--- src/rtl/fetch_arb_pkg.sv ---
`default_nettype none
// ============================================================================
//  Module   : fetch_arb_pkg
//  Purpose  : Shared types and default sizes for the instruction-fetch
//             arbiter (state encoding, default way count and widths).
//  Revision : 1.0 - initial release
// ============================================================================
package fetch_arb_pkg;

    // Default sizing of the arbiter
    localparam int DEF_NWAY   = 2;
    localparam int DEF_ADDR_W = 32;
    localparam int DEF_INST_W = 32;

    // Arbiter FSM: one outstanding memory transaction at a time
    typedef enum logic [1:0] {
        ST_IDLE = 2'd0,   // waiting for any way to request
        ST_WAIT = 2'd1,   // memory request issued, waiting for response
        ST_RESP = 2'd2    // response delivered (or dropped) this cycle
    } arb_state_t;

endpackage : fetch_arb_pkg
`default_nettype wire

--- src/rtl/fetch_arbiter_rr_pick.sv ---
`default_nettype none
// ============================================================================
//  Module   : rr_pick
//  Purpose  : Combinational round-robin picker. Returns the first requesting
//             way found when scanning upward (with wrap) from i_ptr.
//  Revision : 1.0 - initial release
// ============================================================================
module rr_pick
    import fetch_arb_pkg::*;
#(
    parameter int NWAY  = DEF_NWAY,
    parameter int GID_W = $clog2(NWAY)
) (
    input  logic [NWAY-1:0]  i_req,
    input  logic [GID_W-1:0] i_ptr,
    output logic             o_valid,
    output logic [GID_W-1:0] o_idx
);

    // Pick the requester with the smallest circular distance from i_ptr
    always_comb begin
        int w_off;
        int w_best_off;
        o_valid    = 1'b0;
        o_idx      = '0;
        w_off      = 0;
        w_best_off = NWAY;
        for (int w = 0; w < NWAY; w++) begin
            w_off = w - int'(i_ptr);
            if (w_off < 0) begin
                w_off = w_off + NWAY;
            end
            if (i_req[w] && (w_off < w_best_off)) begin
                w_best_off = w_off;
                o_valid    = 1'b1;
                o_idx      = GID_W'(w);
            end
        end
    end

endmodule : rr_pick
`default_nettype wire

--- src/rtl/fetch_arbiter.sv ---
`default_nettype none
// ============================================================================
//  Module   : fetch_arbiter
//  Purpose  : Shares one instruction-memory port between NWAY fetch ways.
//             Round-robin grant, single outstanding transaction, per-way
//             flush that silently consumes an in-flight response.
//  Revision : 1.0 - initial release
// ============================================================================
module fetch_arbiter
    import fetch_arb_pkg::*;
#(
    parameter int NWAY   = DEF_NWAY,
    parameter int ADDR_W = DEF_ADDR_W,
    parameter int INST_W = DEF_INST_W
) (
    input  logic                      clk,
    input  logic                      reset_n,
    input  logic [NWAY-1:0]           request_i,
    input  logic [NWAY*ADDR_W-1:0]    instAddr_i,
    input  logic [NWAY-1:0]           flush_i,
    output logic [NWAY-1:0]           dataOk_o,
    output logic [NWAY*INST_W-1:0]    inst_o,
    output logic                      mem_request_o,
    output logic [ADDR_W-1:0]         mem_instAddr_o,
    input  logic [INST_W-1:0]         mem_inst_i,
    input  logic                      mem_dataOk_i,
    output logic [$clog2(NWAY)-1:0]   grantId_o,
    output logic                      busy_o
);

    localparam int GID_W = $clog2(NWAY);

    // ------------------------------------------------------------------
    // State and registered outputs
    // ------------------------------------------------------------------
    arb_state_t             r_state;
    logic [GID_W-1:0]       r_rr_ptr;
    logic [GID_W-1:0]       r_grant;
    logic                   r_drop;
    logic                   r_mem_req;
    logic [ADDR_W-1:0]      r_addr;
    logic [NWAY-1:0]        r_data_ok;
    logic [NWAY*INST_W-1:0] r_inst;
    logic                   r_busy;

    // ------------------------------------------------------------------
    // Combinational helpers
    // ------------------------------------------------------------------
    logic                   w_pick_valid;
    logic [GID_W-1:0]       w_pick_idx;
    logic [ADDR_W-1:0]      w_sel_addr;
    logic                   w_gnt_req;
    logic                   w_gnt_flush;
    logic                   w_cancel;
    logic [GID_W-1:0]       w_next_ptr;

    rr_pick #(
        .NWAY    (NWAY),
        .GID_W   (GID_W)
    ) u_rr_pick (
        .i_req   (request_i),
        .i_ptr   (r_rr_ptr),
        .o_valid (w_pick_valid),
        .o_idx   (w_pick_idx)
    );

    // Address of the way the picker selects, latched on grant
    always_comb begin
        w_sel_addr = '0;
        for (int w = 0; w < NWAY; w++) begin
            if (w_pick_idx == GID_W'(w)) begin
                w_sel_addr = instAddr_i[w*ADDR_W +: ADDR_W];
            end
        end
    end

    // Request and flush of the way that currently owns the memory port
    always_comb begin
        w_gnt_req   = 1'b0;
        w_gnt_flush = 1'b0;
        for (int w = 0; w < NWAY; w++) begin
            if (r_grant == GID_W'(w)) begin
                w_gnt_req   = request_i[w];
                w_gnt_flush = flush_i[w];
            end
        end
    end

    // A dropped request is treated exactly like a flush of the owner
    assign w_cancel = w_gnt_flush | ~w_gnt_req;

    // Pointer advances past the granted way so it goes last next round
    assign w_next_ptr = (w_pick_idx == GID_W'(NWAY - 1)) ? '0
                                                         : (w_pick_idx + 1'b1);

    // Arbiter FSM with all outputs registered
    always_ff @(posedge clk or negedge reset_n) begin
        if (!reset_n) begin
            r_state   <= ST_IDLE;
            r_rr_ptr  <= '0;
            r_grant   <= '0;
            r_drop    <= 1'b0;
            r_mem_req <= 1'b0;
            r_addr    <= '0;
            r_data_ok <= '0;
            r_inst    <= '0;
            r_busy    <= 1'b0;
        end else begin
            // dataOk is a single-cycle pulse unless re-armed below
            r_data_ok <= '0;
            case (r_state)
                ST_IDLE: begin
                    if (w_pick_valid) begin
                        r_grant   <= w_pick_idx;
                        r_addr    <= w_sel_addr;
                        r_rr_ptr  <= w_next_ptr;
                        r_drop    <= 1'b0;
                        r_mem_req <= 1'b1;
                        r_busy    <= 1'b1;
                        r_state   <= ST_WAIT;
                    end
                end
                ST_WAIT: begin
                    if (w_cancel) begin
                        r_drop <= 1'b1;
                    end
                    if (mem_dataOk_i) begin
                        r_mem_req <= 1'b0;
                        r_state   <= ST_RESP;
                        // A cancel in the response cycle itself also drops it
                        if (!(r_drop || w_cancel)) begin
                            for (int w = 0; w < NWAY; w++) begin
                                if (r_grant == GID_W'(w)) begin
                                    r_data_ok[w]                <= 1'b1;
                                    r_inst[w*INST_W +: INST_W] <= mem_inst_i;
                                end
                            end
                        end
                    end
                end
                ST_RESP: begin
                    // Requests are not considered while the response is out
                    r_drop  <= 1'b0;
                    r_busy  <= 1'b0;
                    r_state <= ST_IDLE;
                end
                default: begin
                    r_mem_req <= 1'b0;
                    r_drop    <= 1'b0;
                    r_busy    <= 1'b0;
                    r_state   <= ST_IDLE;
                end
            endcase
        end
    end

    assign dataOk_o       = r_data_ok;
    assign inst_o         = r_inst;
    assign mem_request_o  = r_mem_req;
    assign mem_instAddr_o = r_addr;
    assign grantId_o      = r_grant;
    assign busy_o         = r_busy;

endmodule : fetch_arbiter
`default_nettype wire

--- config.mk ---
export PLATFORM = asap7
export DESIGN_NAME = fetch_arbiter
export DESIGN_NICKNAME = d
export VERILOG_FILES = /design/src/rtl/fetch_arb_pkg.sv /design/src/rtl/fetch_arbiter_rr_pick.sv /design/src/rtl/fetch_arbiter.sv
export SDC_FILE = /design/constraint.sdc
export NUM_CORES = 1
export LEC_CHECK = 0
export BUFFER_PORTS_ARGS = -buffer_cell BUFx3_ASAP7_75t_R
export CORE_ASPECT_RATIO = 2
export CORE_MARGIN = 1.5
export CORE_UTILIZATION = 52
export CORNER = TC
export CTS_BUF_LIST = BUFx2_ASAP7_75t_R BUFx4_ASAP7_75t_R BUFx8_ASAP7_75t_R
export CTS_CLUSTER_SIZE = 24
export DETAILED_ROUTE_END_ITERATION = 6
export GPL_ROUTABILITY_DRIVEN = 0
export PLACE_DENSITY = 0.84
export SYNTH_ARGS = -nofsm -noshare
export SYNTH_HDL_FRONTEND = slang
export SYNTH_SLANG_ARGS = --single-unit
--- constraint.sdc ---
# times in ps, capacitances in fF
create_clock -name clk -period 300 [get_ports clk]
set_input_delay 30 -clock clk [delete_from_list [all_inputs] [get_ports clk]]
set_output_delay 30 -clock clk [all_outputs]
set_load 10 [all_outputs]
==> metrics.cfg, run 1 <==
[grt]
grt_max_degree=76
grt_util_all_layers=0.124
grt_pass1_wl_mm=3.33
grt_pass1_vias=6392
grt.overflow.total=0

[worst_setup_path]
reg2reg_depth=4
rr_endpoint=mem_instAddr_o[7]
r2r_start=r_state[1]
cp.required_ps=352
start_kind=register
r2r_slack_ps=16
cp_num_cells=4
worst_ep_arrival_time_ps=336
crit_path_max_fanout=33
crit_path_max_incr_delay_ps=83
crit_family=compound AO/OA/AOI/OAI gates
crit_path_end_kind=register
cp_slowest_cell=DFFASRHQNx1
path_buf_inv=1
critPathKind=register to register
path_cells=AND2x2 -> OA211x2 -> AO221x1 -> BUFx2

[die]
die_h_um=19.2
core_sq_um=128
initial_core_util=0.530
ioPinCount=204
rows=59
dieArea_sq_um=212
die_w_um=11.1

[run]
max_cap_viol_count=0

[synth]
synth_seq_cells=105
synth_compound_area_frac=0.169
synth_xor_area_frac=0
syn-instance-count=456
synth_fa_ha_area_frac=0
syn_area_sq_um=68.0
ys_types=22
yosysWarningCount=1
ys_seq_area_frac=0.586
synth_comb_area_leader=compound AO/OA/AOI/OAI gates
avgSynthCellArea_sq_um=0.149
synthSimpleGateAreaFrac=0.137

[outcome]
status=completed

[layout]
final_common_cell=BUFx3
layout_common_cells=213 x BUFx3, 192 x BUFx2, 111 x INVx1
seq_area_sq_um=39.8
nNetsFinal=1055
area_delta_synth_final_pct=59.2
drive_above_1_share=0.495
n_antenna_cell=0
design_area_sq_um=108
multi_input_area_sq_um=20.8
num-fill-cells=483

[clock_tree]
cts_tree=done
post_cts_resized=0
cts-root-buf=BUFx4
path_clk_slew_ps=31
htreeDepth=3
clk_latency_ps=66
clk_path_buf_depth=2
numCtsBuffers=9
cts.sinks=105

[sta]
hold_violations=0
setup_viol=0
tns_ps=0
slew_viol_final=0
fin_ws_ps=16.0
post-route-period-util=0.947
rsz0062_at_grt=false
tightest_slew_ps=133
finClkSkew_ps=4.54
finalCriticalPeriod_ps=284
fmax_ghz=3.52
maxSlewHeadroom=0.585

[placed_design]
dp_hpwl_mm=1.45
pre_cts_ws_ps=34.5
port_buffers=203
place_area_sq_um=92.5

[pwr]
vdd_ir_drop_max_v=0.00887
pwr-share-comb=0.627
seqPwrFrac=0.282
p_total_mw=2.54
p_int_mw=1.28
power_leakage_nw=78.7
p_switching_mw=1.26
clockPowerShare=0.091
swShare=0.496
p_per_area_nw_per_um2=23400

[route]
num_vias=6681
via_per_inst=6.21
route.detailed.drc=0
dr.pass1.iters=4
drt_wl_total_mm=2.32
avgRoutedWirePerCell_um=2.16
dr.first_iter.drc_count=204
ant_nets=0

[hold_path]
hold_class=input pin to asynchronous set/reset pin

## worst reg2reg max path, delay by kind of cell, from the launching register on
kind | cells | stage delay (ps)
buffers and inverters | 1 | 21
DFF | 1 | 83
AOI/OAI and AO/OA | 2 | 131
and+or+nand+nor | 1 | 35
## synth_stat cells
cell,n,share of area
INVx1,111,0.071
BUFx2,12,0.013
AND3x1,33,0.042
DFFASRHQNx1,105,0.59
INVx3,1,0.0011
OA21x2,2,0.0030
BUFx6f,5,0.011
INVx2,1,0.00086
NOR2x1,33,0.042
OR2x2,1,0.0013
AND2x2,33,0.042
NAND2x1,3,0.0039
TIEHIx1,1,0.00064
BUFx3,8,0.010
OAI21x1,2,0.0034
AO21x2,10,0.015
OA211x2,2,0.0034
AND4x1,2,0.0030
AO21x1,57,0.073
OR5x2,1,0.0019
OA33x2,1,0.0021
AO221x1,32,0.069
## through the flow
stage | hold slack (ps) | cells | utilization
3_3_place_gp | 44.9 | 867 | 0.722
3_5_place_dp | 45.9 | 867 | 0.722
4_1_cts | -0.398 | 1060 | 0.836
2_1_floorplan | 8.84 | 560 | -
5_1_grt | -0.572 | 1075 | 0.844
6_report | 0.0991 | 1075 | 0.844
## area by class of cell
cell class                      count  share of cell area
Clock inverter                      5             0.00431
Inverter                          113              0.0461
Timing Repair Buffer              406               0.303
Tie cell                          105              0.0424
Clock buffer                       11              0.0117
Tap cell                          118              0.0318
Sequential cell                   105               0.368
Multi-Input combinational cell    212               0.193
## cell families after synthesis
group | count (synthesis)
AOI/OAI and AO/OA | 106
buffers and inverters | 138
DFF | 105
and+or+nand+nor | 106
other | 1
## power by group through the flow
stage | Clock [mW] | Combinational (mW) | Sequential (mW)
5_1_grt | 0.239 | 1.63 | 0.722
2_1_floorplan | 0 | 1.09 | 0.708
4_1_cts | 0.227 | 1.56 | 0.709
6_report | 0.230 | 1.59 | 0.716
3_3_place_gp | 0 | 1.43 | 0.717
3_5_place_dp | 0 | 1.44 | 0.721
## worst max path at each step
stage | from | slack [ps] | endpoint
3_5_place_dp | r_state[1] | 34 | inst_o[17]
2_1_floorplan | grantId_o | 37 | inst_o[54]
4_1_cts | r_state[1] | 28 | mem_instAddr_o[11]
6_report | r_state[1] | 16 | mem_instAddr_o[7]
5_1_grt | r_state[1] | 13 | mem_instAddr_o[11]
3_3_place_gp | r_state[1] | 36 | inst_o[17]
## flip-flops by register name, indices dropped and copies added, names as in the netlist
register / cells
dataOk_o: 2
mem_instAddr_o: 32
r_state: 2
r_rr_ptr: 1
mem_request_o: 1
busy_o: 1
r_drop: 1
grantId_o: 1
inst_o: 64
## metal layers
| metal | GRT usage | wire [um] | vias to the layer above |
|---|---|---|---|
| M1 | - | - | 2334 |
| M6 | 0 | 0 | 0 |
| M7 | 0 | 0 | - |
| M2 | 0.214 | 562 | 3462 |
| M3 | 0.286 | 1260 | 716 |
| M5 | 0.0620 | 210 | 0 |
| M4 | 0.0382 | 285 | 169 |
## timing repair
item,CTS,global route
hold endpoints to repair,128,15
hold buffers,177,15
setup buffers,0,0
(Power assumes the default switching activity.)
==> run 2, diff against run 1 <==
--- a/config.mk
+++ b/config.mk
@@ -14,6 +14,7 @@
 export CTS_CLUSTER_SIZE = 24
 export DETAILED_ROUTE_END_ITERATION = 6
 export GPL_ROUTABILITY_DRIVEN = 0
+export MAX_ROUTING_LAYER = M5
 export PLACE_DENSITY = 0.84
 export SYNTH_ARGS = -nofsm -noshare
 export SYNTH_HDL_FRONTEND = slang
==> metrics.cfg, run 2 (synthesis results as in run 1) <==
[sta]
holdWs_ps=1.79  ; +1.69 ps
setup_viol=0  ; unchanged
rsz0062_at_grt=false
post-route-period-util=0.961  ; +0.0147
maxSlewHeadroom=0.586  ; about the same
tns_ps=0  ; unchanged
fmax_ghz=3.47  ; -1.5%
tightest_slew_ps=133  ; -0.148 ps
slew_viol_final=0  ; unchanged
fin_ws_ps=11.6  ; -4.40 ps
hold_violations=0  ; unchanged
finalCriticalPeriod_ps=288  ; +4.40 ps
finClkSkew_ps=5.71  ; +1.18 ps

[route]
m2Wirelength_um=604  ; +7.5%
route.detailed.drc=0  ; unchanged
wl_m4_um=264  ; -7.4%
wl_m3_mm=1.25  ; -0.87%
ant_nets=0  ; unchanged
drt_wl_total_mm=2.33  ; +0.43%
avgRoutedWirePerCell_um=2.16  ; +0.15%
via_per_inst=6.12  ; -1.5%
num_vias=6600  ; -1.2%
dr.pass1.iters=5  ; +1
dr.first_iter.drc_count=233  ; +14%

[clock_tree]
htreeDepth=3  ; unchanged
postCtsHoldBufs=177  ; unchanged
postCtsSetupBuffers=0  ; unchanged
cts.sinks=105  ; unchanged
cts_tree=done
post_cts_resized=0  ; unchanged
numCtsBuffers=9  ; unchanged
cts-root-buf=BUFx4
path_clk_slew_ps=31  ; about the same
clk_path_buf_depth=2  ; unchanged
clk_latency_ps=67  ; about the same

[pwr]
vdd_ir_drop_max_v=0.00725  ; -18%
power_leakage_nw=78.9  ; +0.26%
p_per_area_nw_per_um2=23400  ; about the same

[die]
ioPinCount=204  ; unchanged
core_sq_um=128  ; unchanged
die_h_um=19.2  ; unchanged
die_w_um=11.1  ; unchanged
rows=59  ; unchanged
dieArea_sq_um=212  ; unchanged
initial_core_util=0.530  ; unchanged

[layout]
n_antenna_cell=0  ; unchanged
largest_reg_flops=64  ; unchanged
drive_above_1_share=0.497  ; +0.00158
nNetsFinal=1058  ; +0.28%
area_delta_synth_final_pct=59.5
layout_common_cells=213 x BUFx3, 195 x BUFx2, 111 x INVx1
final_common_cell=BUFx3

[hold_path]
whs_path_depth=3
hold_start=instAddr_i[27]
hold_class=input pin to register

[placed_design]
dp_hpwl_mm=1.46  ; +0.18%
pre_cts_ws_ps=34.1  ; -0.321 ps
port_buffers=203  ; unchanged

[worst_setup_path]
r2r_start=r_state[1]
critPathKind=register to register
reg2reg_depth=4  ; unchanged
start_kind=register
r2r_slack_ps=12  ; -4 ps
cp-startpoint=r_state[1]
crit_path_max_fanout=33  ; unchanged
worst_ep_arrival_time_ps=340  ; +4 ps
crit_path_end_kind=register
cp.required_ps=351  ; about the same

[grt]
grt_max_degree=76  ; unchanged
grt_pass1_wl_mm=3.36  ; +0.96%
grt.overflow.total=0  ; unchanged
grt_pass1_vias=6450  ; +0.91%
grt_util_all_layers=0.164  ; +0.0397

[run]
max_cap_viol_count=0  ; unchanged

[outcome]
status=completed

[run 2: cell types whose count changed in the layout (fill, tap and decap cells not counted), sizes merged]
cell  before  now
BUF      417  420
[run 2: per-layer routing]
layer  share of wire  GRT usage
M5             0.090     0.0644
M7                 0          -
M3              0.54      0.286
M2              0.26      0.219
M4              0.11     0.0397
M6                 0          -
[run 2: worst paths after layout]
kind,endpoint
setup reg to reg,mem_instAddr_o[14]
max in group asynchronous,inst_o[34]
hold reg to reg,r_rr_ptr
min in group asynchronous,inst_o[43]
hold / removal,mem_instAddr_o[27]
setup / recovery,mem_instAddr_o[14]
[run 2: power by group]
group | switching [mW] | internal (mW)
registers | 0.0997 | 0.619
logic | 1.02 | 0.575
clock network | 0.144 | 0.0859
[run 2: metrics by stage]
stage	power [mW]	utilization	cell area (sq um)	cells
after floorplan	1.80	-	72.5	560
after global placement	2.15	0.722	92.5	867
after detailed placement	2.16	0.722	92.5	867
after CTS	2.50	0.836	107	1060
after global routing	2.60	0.846	108	1078
final	2.54	0.846	108	1078
[run 2: final cells by class]
cell class / count / area [sq um]
tie: 105 / 4.59
timing repair buffer: 409 / 33.1
fill: 466 / 19.7
multi-input combinational: 212 / 20.8
tap: 118 / 3.44
clock buffer: 11 / 1.27
inverter: 113 / 4.99
sequential: 105 / 39.8
clock inverter: 5 / 0.467
[run 2: critical path, cell delays in order, from the launching register on]
cell	delay (ps)
DFFASRHQNx1	85
AND2x2	35
OA211x2	77
AO221x1	47
BUFx2	22
==> run 3, diff against run 2 <==
--- a/config.mk
+++ b/config.mk
@@ -5,12 +5,14 @@
 export SDC_FILE = /design/constraint.sdc
 export NUM_CORES = 1
 export LEC_CHECK = 0
+export ABC_AREA = 1
 export BUFFER_PORTS_ARGS = -buffer_cell BUFx3_ASAP7_75t_R
 export CORE_ASPECT_RATIO = 2
 export CORE_MARGIN = 1.5
-export CORE_UTILIZATION = 52
+export CORE_UTILIZATION = 55
 export CORNER = TC
 export CTS_BUF_LIST = BUFx2_ASAP7_75t_R BUFx4_ASAP7_75t_R BUFx8_ASAP7_75t_R
+export CTS_CLUSTER_DIAMETER = 40
 export CTS_CLUSTER_SIZE = 24
 export DETAILED_ROUTE_END_ITERATION = 6
 export GPL_ROUTABILITY_DRIVEN = 0
==> metrics.cfg, run 3 <==
[clock_tree]
cts_tree=done
cts.sinks=105  ; unchanged
path_clk_slew_ps=30  ; -2 ps
cts-root-buf=BUFx4
clk_path_buf_depth=2  ; unchanged
postCtsSetupBuffers=0  ; unchanged
post_cts_resized=0  ; unchanged
htreeDepth=3  ; unchanged
clk_latency_ps=67  ; about the same
numCtsBuffers=9  ; unchanged

[worst_setup_path]
crit_path_max_fanout=33  ; unchanged
path_buf_inv=2  ; +1
path_cells=INVx1 -> AND3x1 -> INVx4 -> OAI21x1 -> NAND2x2
crit_family=buffers and inverters
start_kind=register
reg2reg_depth=5  ; +1
crit_path_end_kind=register
cp_num_cells=5  ; +1
worst_ep_arrival_time_ps=346  ; +7 ps
crit_path_max_incr_delay_ps=71  ; -13 ps
critPathKind=register to register
cp_slowest_cell=DFFASRHQNx1
cp.required_ps=363  ; +12 ps

[pwr]
clockPowerShare=0.073  ; -0.017
vdd_ir_drop_max_v=0.00741  ; +2.1%
seqPwrFrac=0.254  ; -0.029
p_total_mw=2.96  ; +16%
p_int_mw=1.33  ; +4.3%
swShare=0.549  ; +0.0524
p_switching_mw=1.62  ; +29%
p_per_area_nw_per_um2=23100  ; -1.4%
pwr-share-comb=0.673  ; +0.046
power_leakage_nw=92.3  ; +17%

[sta]
setup_viol=0  ; unchanged
tightest_slew_ps=153  ; +20.7 ps
fmax_ghz=3.53  ; +1.9%
post-route-period-util=0.944  ; -0.0175
finalCriticalPeriod_ps=283  ; -5.26 ps
rsz0062_at_grt=false
hold_violations=0  ; unchanged
maxSlewHeadroom=0.521  ; -0.0648
slew_viol_final=0  ; unchanged
finClkSkew_ps=4.80  ; -0.909 ps
tns_ps=0  ; unchanged

[route]
avgRoutedWirePerCell_um=1.92  ; -11%
via_per_inst=6.00  ; -2.0%
wl_m3_mm=1.26  ; +0.72%
route.detailed.drc=0  ; unchanged
num_vias=7176  ; +8.7%
dr.pass1.iters=4  ; -1
dr.first_iter.drc_count=129  ; -45%
m2Wirelength_um=696  ; +15%
drt_wl_total_mm=2.30  ; -1.2%
wl_m4_um=237  ; -10%
ant_nets=0  ; unchanged

[layout]
final_core_util=0.776  ; -0.0702
layout_common_cells=213 x BUFx3, 150 x BUFx2, 130 x OAI21x1
largest_reg_flops=64  ; unchanged
final_common_cell=BUFx3
area_delta_synth_final_pct=38.9
drive_above_1_share=0.443  ; -0.0543
n_antenna_cell=0  ; unchanged
nNetsFinal=1160  ; +9.6%

[synth]
synth_top_area_frac=0.432  ; -0.154
synthTopCellsByCount=130 x OAI21x1, 105 x DFFASRHQNx1, 105 x INVx1
synth_area_leaders=DFFASRHQNx1 43%, OAI21x1 16%, NAND3x1 11%, NAND2x2 6.5%, INVx1 5.0%
post-synth-top-count-cell=OAI21x1
syn-instance-count=615  ; +35%
syn_area_sq_um=92.2  ; +36%
ys_seq_area_frac=0.432  ; -0.154
avgSynthCellArea_sq_um=0.150  ; +0.56%
async_flop_share=1.00  ; unchanged
yosys.area.top_type=DFFASRHQNx1
ys.flop_type=DFFASRHQNx1
ys_types=25  ; +14%
yosysWarningCount=1  ; unchanged
synth_seq_cells=105  ; unchanged

[die]
dieArea_sq_um=259  ; +22%
initial_core_util=0.558  ; +0.0281
die_h_um=21.3  ; +11%
ioPinCount=204  ; unchanged
rows=67  ; +14%
core_sq_um=165  ; +29%
die_w_um=12.2  ; +9.7%

[placed_design]
port_buffers=203  ; unchanged
dp_hpwl_mm=1.68  ; +15%

[grt]
grt_util_all_layers=0.142  ; -0.0217
grt_pass1_wl_mm=3.66  ; +8.8%
grt_pass1_vias=7120  ; +10%
grt_max_degree=41  ; -46%
grt.overflow.total=0  ; unchanged

[hold_path]
hold_class=input pin to register
whs_path_depth=4  ; +1

[run]
max_cap_viol_count=0  ; unchanged

[outcome]
status=completed

==> run 3: cell types whose count changed in the layout (fill, tap and decap cells not counted), moves of 4 or more <==
cell | before | now
NAND3x1 | 0 | 65
INVx1 | 111 | 105
NAND2x1 | 3 | 29
OAI21x1 | 2 | 130
AO221x1 | 32 | 0
NAND2x2 | 0 | 41
INVx4 | 1 | 5
NOR2x1 | 33 | 8
BUFx2 | 195 | 150
AO21x2 | 10 | 0
BUFx6f | 0 | 13
AO21x1 | 57 | 6
==> run 3: logic make-up after synthesis <==
logic type,share of synthesized area
and+or+nand+nor,0.283
AOI/OAI and AO/OA,0.173
buffers and inverters,0.112
DFF,0.432
other,0.000474
==> run 3: what timing repair did <==
action                                  4_1_cts  5_1_grt
endpoints found under the setup margin        0        0
hold buffers                                139        9
endpoints found under the hold margin       130       11
==> run 3: area by class of cell <==
cell class	count	area, sq um
tie cells	105	4.59
flip-flops and latches	105	39.8
multi-input cells	353	42.0
repair buffers	374	31.3
inverters	109	4.90
clock inverters	4	0.335
fillers	749	37.0
well taps	134	3.91
clock buffers	12	1.24
==> run 3: routing by layer <==
layer / vias up / global-route usage / share of wire
M7: - / - / 0
M6: 0 / - / 0
M5: 0 / 0.0381 / 0.047
M4: 103 / 0.0398 / 0.10
M3: 480 / 0.247 / 0.55
M2: 3883 / 0.203 / 0.30
M1: 2710 / - / -
==> run 3: per-stage QoR <==
step	setup slack, ps	hold WS, ps	instance area [sq um]	cells
6_report	16.8	3.93	128	1196
2_1_floorplan	55.6	8.84	96.7	719
3_5_place_dp	27.5	45.7	116	1032
4_1_cts	21.3	0.0136	127	1187
3_3_place_gp	30.5	46.0	116	1032
5_1_grt	8.23	0.685	128	1196
==> run 3: worst register-to-register path: cells and delay by family, from the launching register on <==
family                 cells  stage delay [ps]
AOI/OAI and AO/OA          1               55
buffers and inverters      2               84
DFF                        1               71
and+or+nand+nor            2               69
==> run 3: path summary, 6_finish.rpt <==
check | start | endpoint | slack [ps]
worst max-delay path | r_state[0] | inst_o[36] | 17
worst min-delay path | request_i[0] | r_drop | 4
worst max register to register | r_state[0] | inst_o[36] | 17
worst min register to register | mem_instAddr_o[3] | mem_instAddr_o[3] | 55
max in group asynchronous | reset_n | inst_o[50] | 219
min in group asynchronous | reset_n | inst_o[20] | 8
==> run 3: power by group through the flow <==
stage               logic [mW]  registers (mW)  clock network, mW
floorplan                 1.54           0.750                  0
global placement          1.92           0.760                  0
detailed placement        1.93           0.764                  0
CTS                       1.99           0.751              0.218
global route              2.06           0.762              0.228
finish                    1.99           0.751              0.215
